<file path="src/rtl/muldiv_sequencer_pkg.sv">
// Shared definitions for the HI/LO multiply/divide sequencer: op codes, FSM states,
// divide step count and small arithmetic helpers.
package muldiv_sequencer_pkg;

    typedef enum logic [1:0] {
        MD_OP_MULT  = 2'd0,
        MD_OP_MULTU = 2'd1,
        MD_OP_DIV   = 2'd2,
        MD_OP_DIVU  = 2'd3
    } md_op_e;

    typedef enum logic [2:0] {
        MD_IDLE = 3'd0,
        MD_MUL  = 3'd1,
        MD_DIV  = 3'd2,
        MD_FIX  = 3'd3,
        MD_DZ   = 3'd4
    } md_state_e;

    localparam int MD_DIV_STEPS = 32;

    // Two's-complement negate when neg is set; also serves as |v| with neg = v[31].
    function automatic logic [31:0] md_cneg(input logic [31:0] v, input logic neg);
        return neg ? (32'd0 - v) : v;
    endfunction

    // Low 64 bits of the product of sign- or zero-extended operands equal the true product.
    function automatic logic [63:0] md_mul(input logic [31:0] a, input logic [31:0] b,
                                           input logic is_signed);
        logic [63:0] ea;
        logic [63:0] eb;
        ea = {{32{is_signed & a[31]}}, a};
        eb = {{32{is_signed & b[31]}}, b};
        return ea * eb;
    endfunction

endpackage

</file>
<file path="src/rtl/muldiv_sequencer_if.sv">
// EX-stage <-> mult/div sequencer bundle: issue, MTHI/MTLO/MFHI/MFLO and status.
interface muldiv_sequencer_if;
    logic        issue_valid;
    logic [1:0]  issue_op;
    logic [31:0] src_a;
    logic [31:0] src_b;
    logic        issue_ready;
    logic        wr_hi;
    logic        wr_lo;
    logic [31:0] wr_data;
    logic        rd_req;
    logic [31:0] hi;
    logic [31:0] lo;
    logic        busy;
    logic        done;
    logic        stall;

    modport master (
        output issue_valid, issue_op, src_a, src_b, wr_hi, wr_lo, wr_data, rd_req,
        input  issue_ready, hi, lo, busy, done, stall
    );

    modport slave (
        input  issue_valid, issue_op, src_a, src_b, wr_hi, wr_lo, wr_data, rd_req,
        output issue_ready, hi, lo, busy, done, stall
    );
endinterface

</file>
<file path="src/rtl/muldiv_sequencer_divider.sv">
// Unsigned 32-step restoring divider: one quotient bit per clock after start.
// last_step_o is high in the cycle whose closing edge produces the final bit.
module muldiv_divider
    import muldiv_sequencer_pkg::*;
(
    input  logic        clk,
    input  logic        reset_n,
    input  logic        start_i,
    input  logic [31:0] dividend_i,
    input  logic [31:0] divisor_i,
    output logic [31:0] quotient_o,
    output logic [31:0] remainder_o,
    output logic        last_step_o
);

    logic        run_q, run_d;
    logic [4:0]  cnt_q, cnt_d;
    logic [31:0] quo_q, quo_d;
    logic [31:0] rem_q, rem_d;
    logic [31:0] dvs_q, dvs_d;
    logic [32:0] shifted;

    always_comb begin
        run_d   = run_q;
        cnt_d   = cnt_q;
        quo_d   = quo_q;
        rem_d   = rem_q;
        dvs_d   = dvs_q;
        shifted = {rem_q, quo_q[31]};
        if (start_i) begin
            quo_d = dividend_i;
            rem_d = 32'd0;
            dvs_d = divisor_i;
            cnt_d = 5'd0;
            run_d = 1'b1;
        end else if (run_q) begin
            // Partial remainder stays below the divisor, so the difference fits in 32 bits.
            if (shifted >= {1'b0, dvs_q}) begin
                rem_d = shifted[31:0] - dvs_q;
                quo_d = {quo_q[30:0], 1'b1};
            end else begin
                rem_d = shifted[31:0];
                quo_d = {quo_q[30:0], 1'b0};
            end
            cnt_d = cnt_q + 5'd1;
            if (last_step_o) begin
                run_d = 1'b0;
            end
        end
    end

    assign last_step_o = run_q && (cnt_q == 5'(MD_DIV_STEPS - 1));
    assign quotient_o  = quo_q;
    assign remainder_o = rem_q;

    always_ff @(posedge clk) begin
        if (!reset_n) begin
            run_q <= 1'b0;
            cnt_q <= 5'd0;
        end else begin
            run_q <= run_d;
            cnt_q <= cnt_d;
        end
    end

    always_ff @(posedge clk) begin
        quo_q <= quo_d;
        rem_q <= rem_d;
        dvs_q <= dvs_d;
    end

endmodule

</file>
<file path="src/rtl/muldiv_sequencer.sv">
// HI/LO owner: sequences fixed-latency multiplies and 33-cycle divides, serves MTHI/MTLO,
// and stalls EX while an operation is in flight.
module muldiv_sequencer
    import muldiv_sequencer_pkg::*;
#(
    parameter int MULT_CYCLES = 4
) (
    input  logic                 clk,
    input  logic                 reset_n,
    muldiv_sequencer_if.slave    md
);

    localparam logic [3:0] MUL_LOAD = 4'(MULT_CYCLES - 1);

    md_state_e   state_q, state_d;
    logic [31:0] hi_q, hi_d;
    logic [31:0] lo_q, lo_d;
    logic        done_q, done_d;
    logic [3:0]  cnt_q, cnt_d;
    logic [63:0] prod_q, prod_d;
    logic [31:0] a_q, a_d;
    logic        qneg_q, qneg_d;
    logic        rneg_q, rneg_d;

    md_op_e      op;
    logic        busy;
    logic        issue_acc;
    logic        is_mul;
    logic        is_signed;
    logic        div_start;
    logic [31:0] div_a;
    logic [31:0] div_b;
    logic [31:0] quo;
    logic [31:0] rem;
    logic        last_step;

    assign op        = md_op_e'(md.issue_op);
    assign busy      = (state_q != MD_IDLE);
    assign issue_acc = md.issue_valid & ~busy;
    assign is_mul    = (op == MD_OP_MULT) || (op == MD_OP_MULTU);
    assign is_signed = (op == MD_OP_MULT) || (op == MD_OP_DIV);
    assign div_start = issue_acc & ~is_mul & (md.src_b != 32'd0);
    assign div_a     = is_signed ? md_cneg(md.src_a, md.src_a[31]) : md.src_a;
    assign div_b     = is_signed ? md_cneg(md.src_b, md.src_b[31]) : md.src_b;

    muldiv_divider u_div (
        .clk         (clk),
        .reset_n     (reset_n),
        .start_i     (div_start),
        .dividend_i  (div_a),
        .divisor_i   (div_b),
        .quotient_o  (quo),
        .remainder_o (rem),
        .last_step_o (last_step)
    );

    always_comb begin
        state_d = state_q;
        hi_d    = hi_q;
        lo_d    = lo_q;
        done_d  = 1'b0;
        cnt_d   = cnt_q;
        prod_d  = prod_q;
        a_d     = a_q;
        qneg_d  = qneg_q;
        rneg_d  = rneg_q;
        case (state_q)
            MD_IDLE: begin
                if (issue_acc) begin
                    // A same-cycle MTHI/MTLO is dropped: the issue owns HI/LO from here on.
                    a_d    = md.src_a;
                    qneg_d = is_signed & (md.src_a[31] ^ md.src_b[31]);
                    rneg_d = is_signed & md.src_a[31];
                    if (is_mul) begin
                        prod_d  = md_mul(md.src_a, md.src_b, is_signed);
                        cnt_d   = MUL_LOAD;
                        state_d = MD_MUL;
                    end else if (md.src_b == 32'd0) begin
                        state_d = MD_DZ;
                    end else begin
                        state_d = MD_DIV;
                    end
                end else begin
                    if (md.wr_hi) hi_d = md.wr_data;
                    if (md.wr_lo) lo_d = md.wr_data;
                end
            end
            MD_MUL: begin
                if (cnt_q == 4'd0) begin
                    {hi_d, lo_d} = prod_q;
                    done_d       = 1'b1;
                    state_d      = MD_IDLE;
                end else begin
                    cnt_d = cnt_q - 4'd1;
                end
            end
            MD_DIV: begin
                if (last_step) state_d = MD_FIX;
            end
            MD_FIX: begin
                lo_d    = md_cneg(quo, qneg_q);
                hi_d    = md_cneg(rem, rneg_q);
                done_d  = 1'b1;
                state_d = MD_IDLE;
            end
            MD_DZ: begin
                hi_d    = a_q;
                lo_d    = 32'hFFFF_FFFF;
                done_d  = 1'b1;
                state_d = MD_IDLE;
            end
            default: state_d = MD_IDLE;
        endcase
    end

    always_ff @(posedge clk) begin
        if (!reset_n) begin
            state_q <= MD_IDLE;
            hi_q    <= 32'd0;
            lo_q    <= 32'd0;
            done_q  <= 1'b0;
            cnt_q   <= 4'd0;
        end else begin
            state_q <= state_d;
            hi_q    <= hi_d;
            lo_q    <= lo_d;
            done_q  <= done_d;
            cnt_q   <= cnt_d;
        end
    end

    always_ff @(posedge clk) begin
        prod_q <= prod_d;
        a_q    <= a_d;
        qneg_q <= qneg_d;
        rneg_q <= rneg_d;
    end

    assign md.issue_ready = ~busy;
    assign md.busy        = busy;
    assign md.done        = done_q;
    assign md.hi          = hi_q;
    assign md.lo          = lo_q;
    assign md.stall       = busy & (md.issue_valid | md.rd_req | md.wr_hi | md.wr_lo);

endmodule

</file>
<file path="src/flat_wrapper.sv">
// flat-port wrapper written by rule: the top's interface ports become plain ports
module muldiv_sequencer_flat import muldiv_sequencer_pkg::*;
#(
    parameter int MULT_CYCLES = 4
)
  (clk, reset_n, md_issue_valid, md_issue_op, md_src_a, md_src_b, md_wr_hi, md_wr_lo, md_wr_data, md_rd_req, md_issue_ready, md_hi, md_lo, md_busy, md_done, md_stall);
  muldiv_sequencer_if md_i ();
  input  logic clk;
  input  logic reset_n;
  input wire logic [$bits(md_i.issue_valid)-1:0] md_issue_valid;
  input wire logic [$bits(md_i.issue_op)-1:0] md_issue_op;
  input wire logic [$bits(md_i.src_a)-1:0] md_src_a;
  input wire logic [$bits(md_i.src_b)-1:0] md_src_b;
  input wire logic [$bits(md_i.wr_hi)-1:0] md_wr_hi;
  input wire logic [$bits(md_i.wr_lo)-1:0] md_wr_lo;
  input wire logic [$bits(md_i.wr_data)-1:0] md_wr_data;
  input wire logic [$bits(md_i.rd_req)-1:0] md_rd_req;
  output wire logic [$bits(md_i.issue_ready)-1:0] md_issue_ready;
  output wire logic [$bits(md_i.hi)-1:0] md_hi;
  output wire logic [$bits(md_i.lo)-1:0] md_lo;
  output wire logic [$bits(md_i.busy)-1:0] md_busy;
  output wire logic [$bits(md_i.done)-1:0] md_done;
  output wire logic [$bits(md_i.stall)-1:0] md_stall;
  assign md_i.issue_valid = md_issue_valid;
  assign md_i.issue_op = md_issue_op;
  assign md_i.src_a = md_src_a;
  assign md_i.src_b = md_src_b;
  assign md_i.wr_hi = md_wr_hi;
  assign md_i.wr_lo = md_wr_lo;
  assign md_i.wr_data = md_wr_data;
  assign md_i.rd_req = md_rd_req;
  assign md_issue_ready = md_i.issue_ready;
  assign md_hi = md_i.hi;
  assign md_lo = md_i.lo;
  assign md_busy = md_i.busy;
  assign md_done = md_i.done;
  assign md_stall = md_i.stall;
  muldiv_sequencer #(.MULT_CYCLES(MULT_CYCLES)) u_core (.clk(clk), .reset_n(reset_n), .md(md_i));
endmodule
</file>
<file path="config.mk">
export PLATFORM = asap7
export DESIGN_NAME = muldiv_sequencer_flat
export DESIGN_NICKNAME = d
export VERILOG_FILES = /design/src/rtl/muldiv_sequencer_pkg.sv /design/src/rtl/muldiv_sequencer_if.sv /design/src/rtl/muldiv_sequencer_divider.sv /design/src/rtl/muldiv_sequencer.sv /design/src/flat_wrapper.sv
export SDC_FILE = /design/constraint.sdc
export NUM_CORES = 2
export LEC_CHECK = 0
export ABC_AREA = 1
export BUFFER_PORTS_ARGS = -buffer_cell BUFx4_ASAP7_75t_R
export CAP_MARGIN = 40
export CORE_ASPECT_RATIO = 2
export CORE_MARGIN = 2
export CORE_UTILIZATION = 50
export CORNER = WC
export DETAILED_ROUTE_END_ITERATION = 16
export PLACE_DENSITY = 0.74
export SETUP_SLACK_MARGIN = 50.0
export SYNTH_ARGS = -nofsm -noshare
export SYNTH_HDL_FRONTEND = slang
export SYNTH_SLANG_ARGS = --single-unit
</file>
<file path="constraint.sdc">
# times in ps, capacitances in fF
create_clock -name clk -period 1800 [get_ports clk]
set_input_delay 0 -clock clk [delete_from_list [all_inputs] [get_ports clk]]
set_output_delay 0 -clock clk [all_outputs]
set_load 0.5 [all_outputs]
</file>
==> results.sh <==
export IMPL_gr_total_overflow=0
export IMPL_hold_violations=0
export IMPL_critPathLaunchType="input pin"
export IMPL_placed_cells=7858
export IMPL_min_path_type="in -> reg"
export IMPL_grt_pass1_vias=57900
export IMPL_skew_ps=11.6
export IMPL_required_ps=1875
export IMPL_routed_wl_um=22000
export IMPL_hpwl_um=18000
export IMPL_n_antenna_cell=0
export IMPL_async_flop_share_pct=0
export IMPL_io_pins=172
export IMPL_end_kind="register"
export IMPL_grt_max_degree=76
export IMPL_initialDrtViolationCount=1266
export IMPL_dieArea_um2=1950
export IMPL_ys_types=42
export IMPL_grtUsageTotal_pct=13.5
export IMPL_via_per_inst=7.21
export IMPL_cts_root_buf="BUFx16f"
export IMPL_maxSlewHeadroom_pct=6.75
export IMPL_drc_errors=0
export IMPL_syn_inst=7563
export IMPL_cts_tree="built"
export IMPL_yosysSeqAreaShare_pct=9.93
export IMPL_syn_avg_cell_area_um2=0.106
export IMPL_syn2layout_area_growth_pct=1.72
export IMPL_dpl_cell_area_um2=802
export IMPL_finalSetupTns_ps=0
export IMPL_period_needed_ps=1507
export IMPL_fin_area_um2=812
export IMPL_worst_pin_slew_ps=298
export IMPL_ant_nets=0
export IMPL_ys_flop_type="DFFHQNx1"
export IMPL_setup_viol=0
export IMPL_initial_core_util_pct=50.4
export IMPL_gp_congestion=0.647
export IMPL_crit_type="in -> reg"
export IMPL_wl_m3_um=12400
export IMPL_clock_sinks=272
export IMPL_clkTransAtPathRegs_ps=27
export IMPL_status="finished, final reports clean"
export IMPL_finalMaxSlewViolations=0
export IMPL_fmax_mhz=664
export IMPL_core_area_um2=1580
export IMPL_postLayoutCoreUtil_pct=51.3
export IMPL_die_x_um=32.3
export IMPL_maxCapViolations=0
export IMPL_port_buffer_count=171
export IMPL_drive_gt1_share_pct=30.8
export IMPL_numCtsBuffers=13
export IMPL_drt_first_pass_iters=5
export IMPL_yosys_warnings=1
export IMPL_wirelength_m2_um=4950
export IMPL_dr_total_vias=57200
export IMPL_cp_arrival_ps=1582
export IMPL_post_layout_nonfiller_instances=7923
export IMPL_syn_num_nets=8699
export IMPL_fin_crit_sh_pct=83.7
export IMPL_synth_area_um2=799
export IMPL_synth_seq_cells=272
export IMPL_fillerInstances=8367
export IMPL_rows=208
export IMPL_dieHeight_um=60.5
export IMPL_clock_path_buffers=3
export IMPL_dr_wl_m4_um=2300
export IMPL_critPathMaxFanout=21
export IMPL_grt_pass1_wl_um=32500
export IMPL_rsz0062_at_grt="no"
export IMPL_final_nets=8531
export IMPL_cts_setup_buffers=0
export IMPL_wire_per_inst_um=2.78
export IMPL_clk_latency_ps=108
export IMPL_cts_max_level=1
path summary, 6_finish.rpt:
kind	from	endpoint	slack, ps	cells past startpoint
max	md_issue_op[0]	u_core.prod_q[62]$_DFFE_PP_	293	27
min	md_wr_data[9]	u_core.md.lo[9]$_SDFFE_PN0P_	4	4
max reg2reg	u_core.u_div.quotient_o[31]$_DFFE_PP_	u_core.u_div.remainder_o[19]$_SDFFE_PP0P_	625	24
min reg2reg	u_core.prod_q[1]$_DFFE_PP_	u_core.prod_q[1]$_DFFE_PP_	80	1
metal layers:
layer  up-vias  track usage (%)  part of all wire [%]
M1       19300                -                     -
M2       32800             22.1                    22
M3        4043             32.4                    56
M4         882             1.99                    10
M5          32             8.06                    10
M6          36           0.0158                 0.023
M7           -            0.695                  0.64
stage by stage:
step                hold slack (ps)  worst slack [ps]
global placement               75.3               228
global route                  0.387               228
finish                         4.39               293
CTS                          0.0456               314
floorplan                      43.4               239
detailed placement             75.6               232
layout make-up:
class                   instances  area (µm²)  area share, %
clock buffers                  17        6.07          0.747
multi-input cells            4668         591           72.7
well taps                     521        15.2           1.87
flip-flops and latches        272        79.3           9.77
clock inverters                 5       0.802         0.0987
inverters                    2173        95.3           11.7
repair buffers                267        24.8           3.05
placed cells by master (no fill, tap or decap), types with 112 or more instances in the layout:
cell      netlist  routed
OA21x2        112     112
AO21x1        399     398
INVx1        2168    2159
AOI21x1       128     128
OAI21x1       113     113
BUFx4           0     171
FAx1         1032    1032
DFFHQNx1      272     271
NOR2x1        350     350
AND3x1        155     155
XOR2x2        436     436
AND2x2       1244    1244
NAND2x1       250     250
logic make-up after synthesis:
kind of cell	Yosys count	share of synthesized area [%]
AOI/OAI and AO/OA	983	13.6
xor gates and xnor gates	513	10.3
adders and majority gates	1049	26.7
buffers and inverters	2623	16.1
DFF	272	9.93
and+or+nand+nor	2123	23.5
registers in the layout (all words and copies together) (netlist names), 3 cells and up:
signal	flops
u_core.u_div.quotient_o	32
u_core.prod_q	64
u_core.md.hi	32
u_core.a_q	32
u_core.u_div.cnt_q	5
u_core.md.lo	32
u_core.u_div.remainder_o	32
u_core.state_q	3
u_core.u_div.dvs_q	32
u_core.cnt_q	4
worst max-delay path, stage by stage:
cell and delay [ps]:
BUFx2 25, BUFx4 57, INVx2 83, AND3x1 88
AND3x1 57, NOR2x1 62, XOR2x2 66, XOR2x2 74
AND3x1 65, NOR2x1 29, XOR2x2 141, FAx1 110
INVx1 40, FAx1 67, INVx1 30, FAx1 82
INVx1 36, FAx1 110, XOR2x2 68, AO21x1 41
AO21x1 37, AO21x1 42, AND3x1 27, OR3x1 45
AOI21x1 21, XOR2x2 45, OAI21x1 17
Yosys cell counts, drive strengths merged (51+ instances only):
cell    instances  area, µm²
NAND2         251       22.0
FA           1032        211
AND2         1244        109
XOR2          436       69.9
NOR2          354       31.2
AOI221         54       11.0
AO21          399       34.9
BUF           450       33.2
AO32           51       5.95
OR3            79       6.91
AND3          158       14.1
OAI21         113       13.2
OA21          112       11.4
OA211          54       6.30
DFFHQN        272       79.3
AOI21         128       14.9
XNOR2          77       12.4
INV          2173       95.1
what timing repair did:
item,4_1_cts,5_1_grt
hold endpoints to repair,58,0
gates resized for setup,0,0
hold buffers,43,0
Power is not shown: default switching activity piles up to over one toggle a cycle in this logic, so the estimate is an artifact.
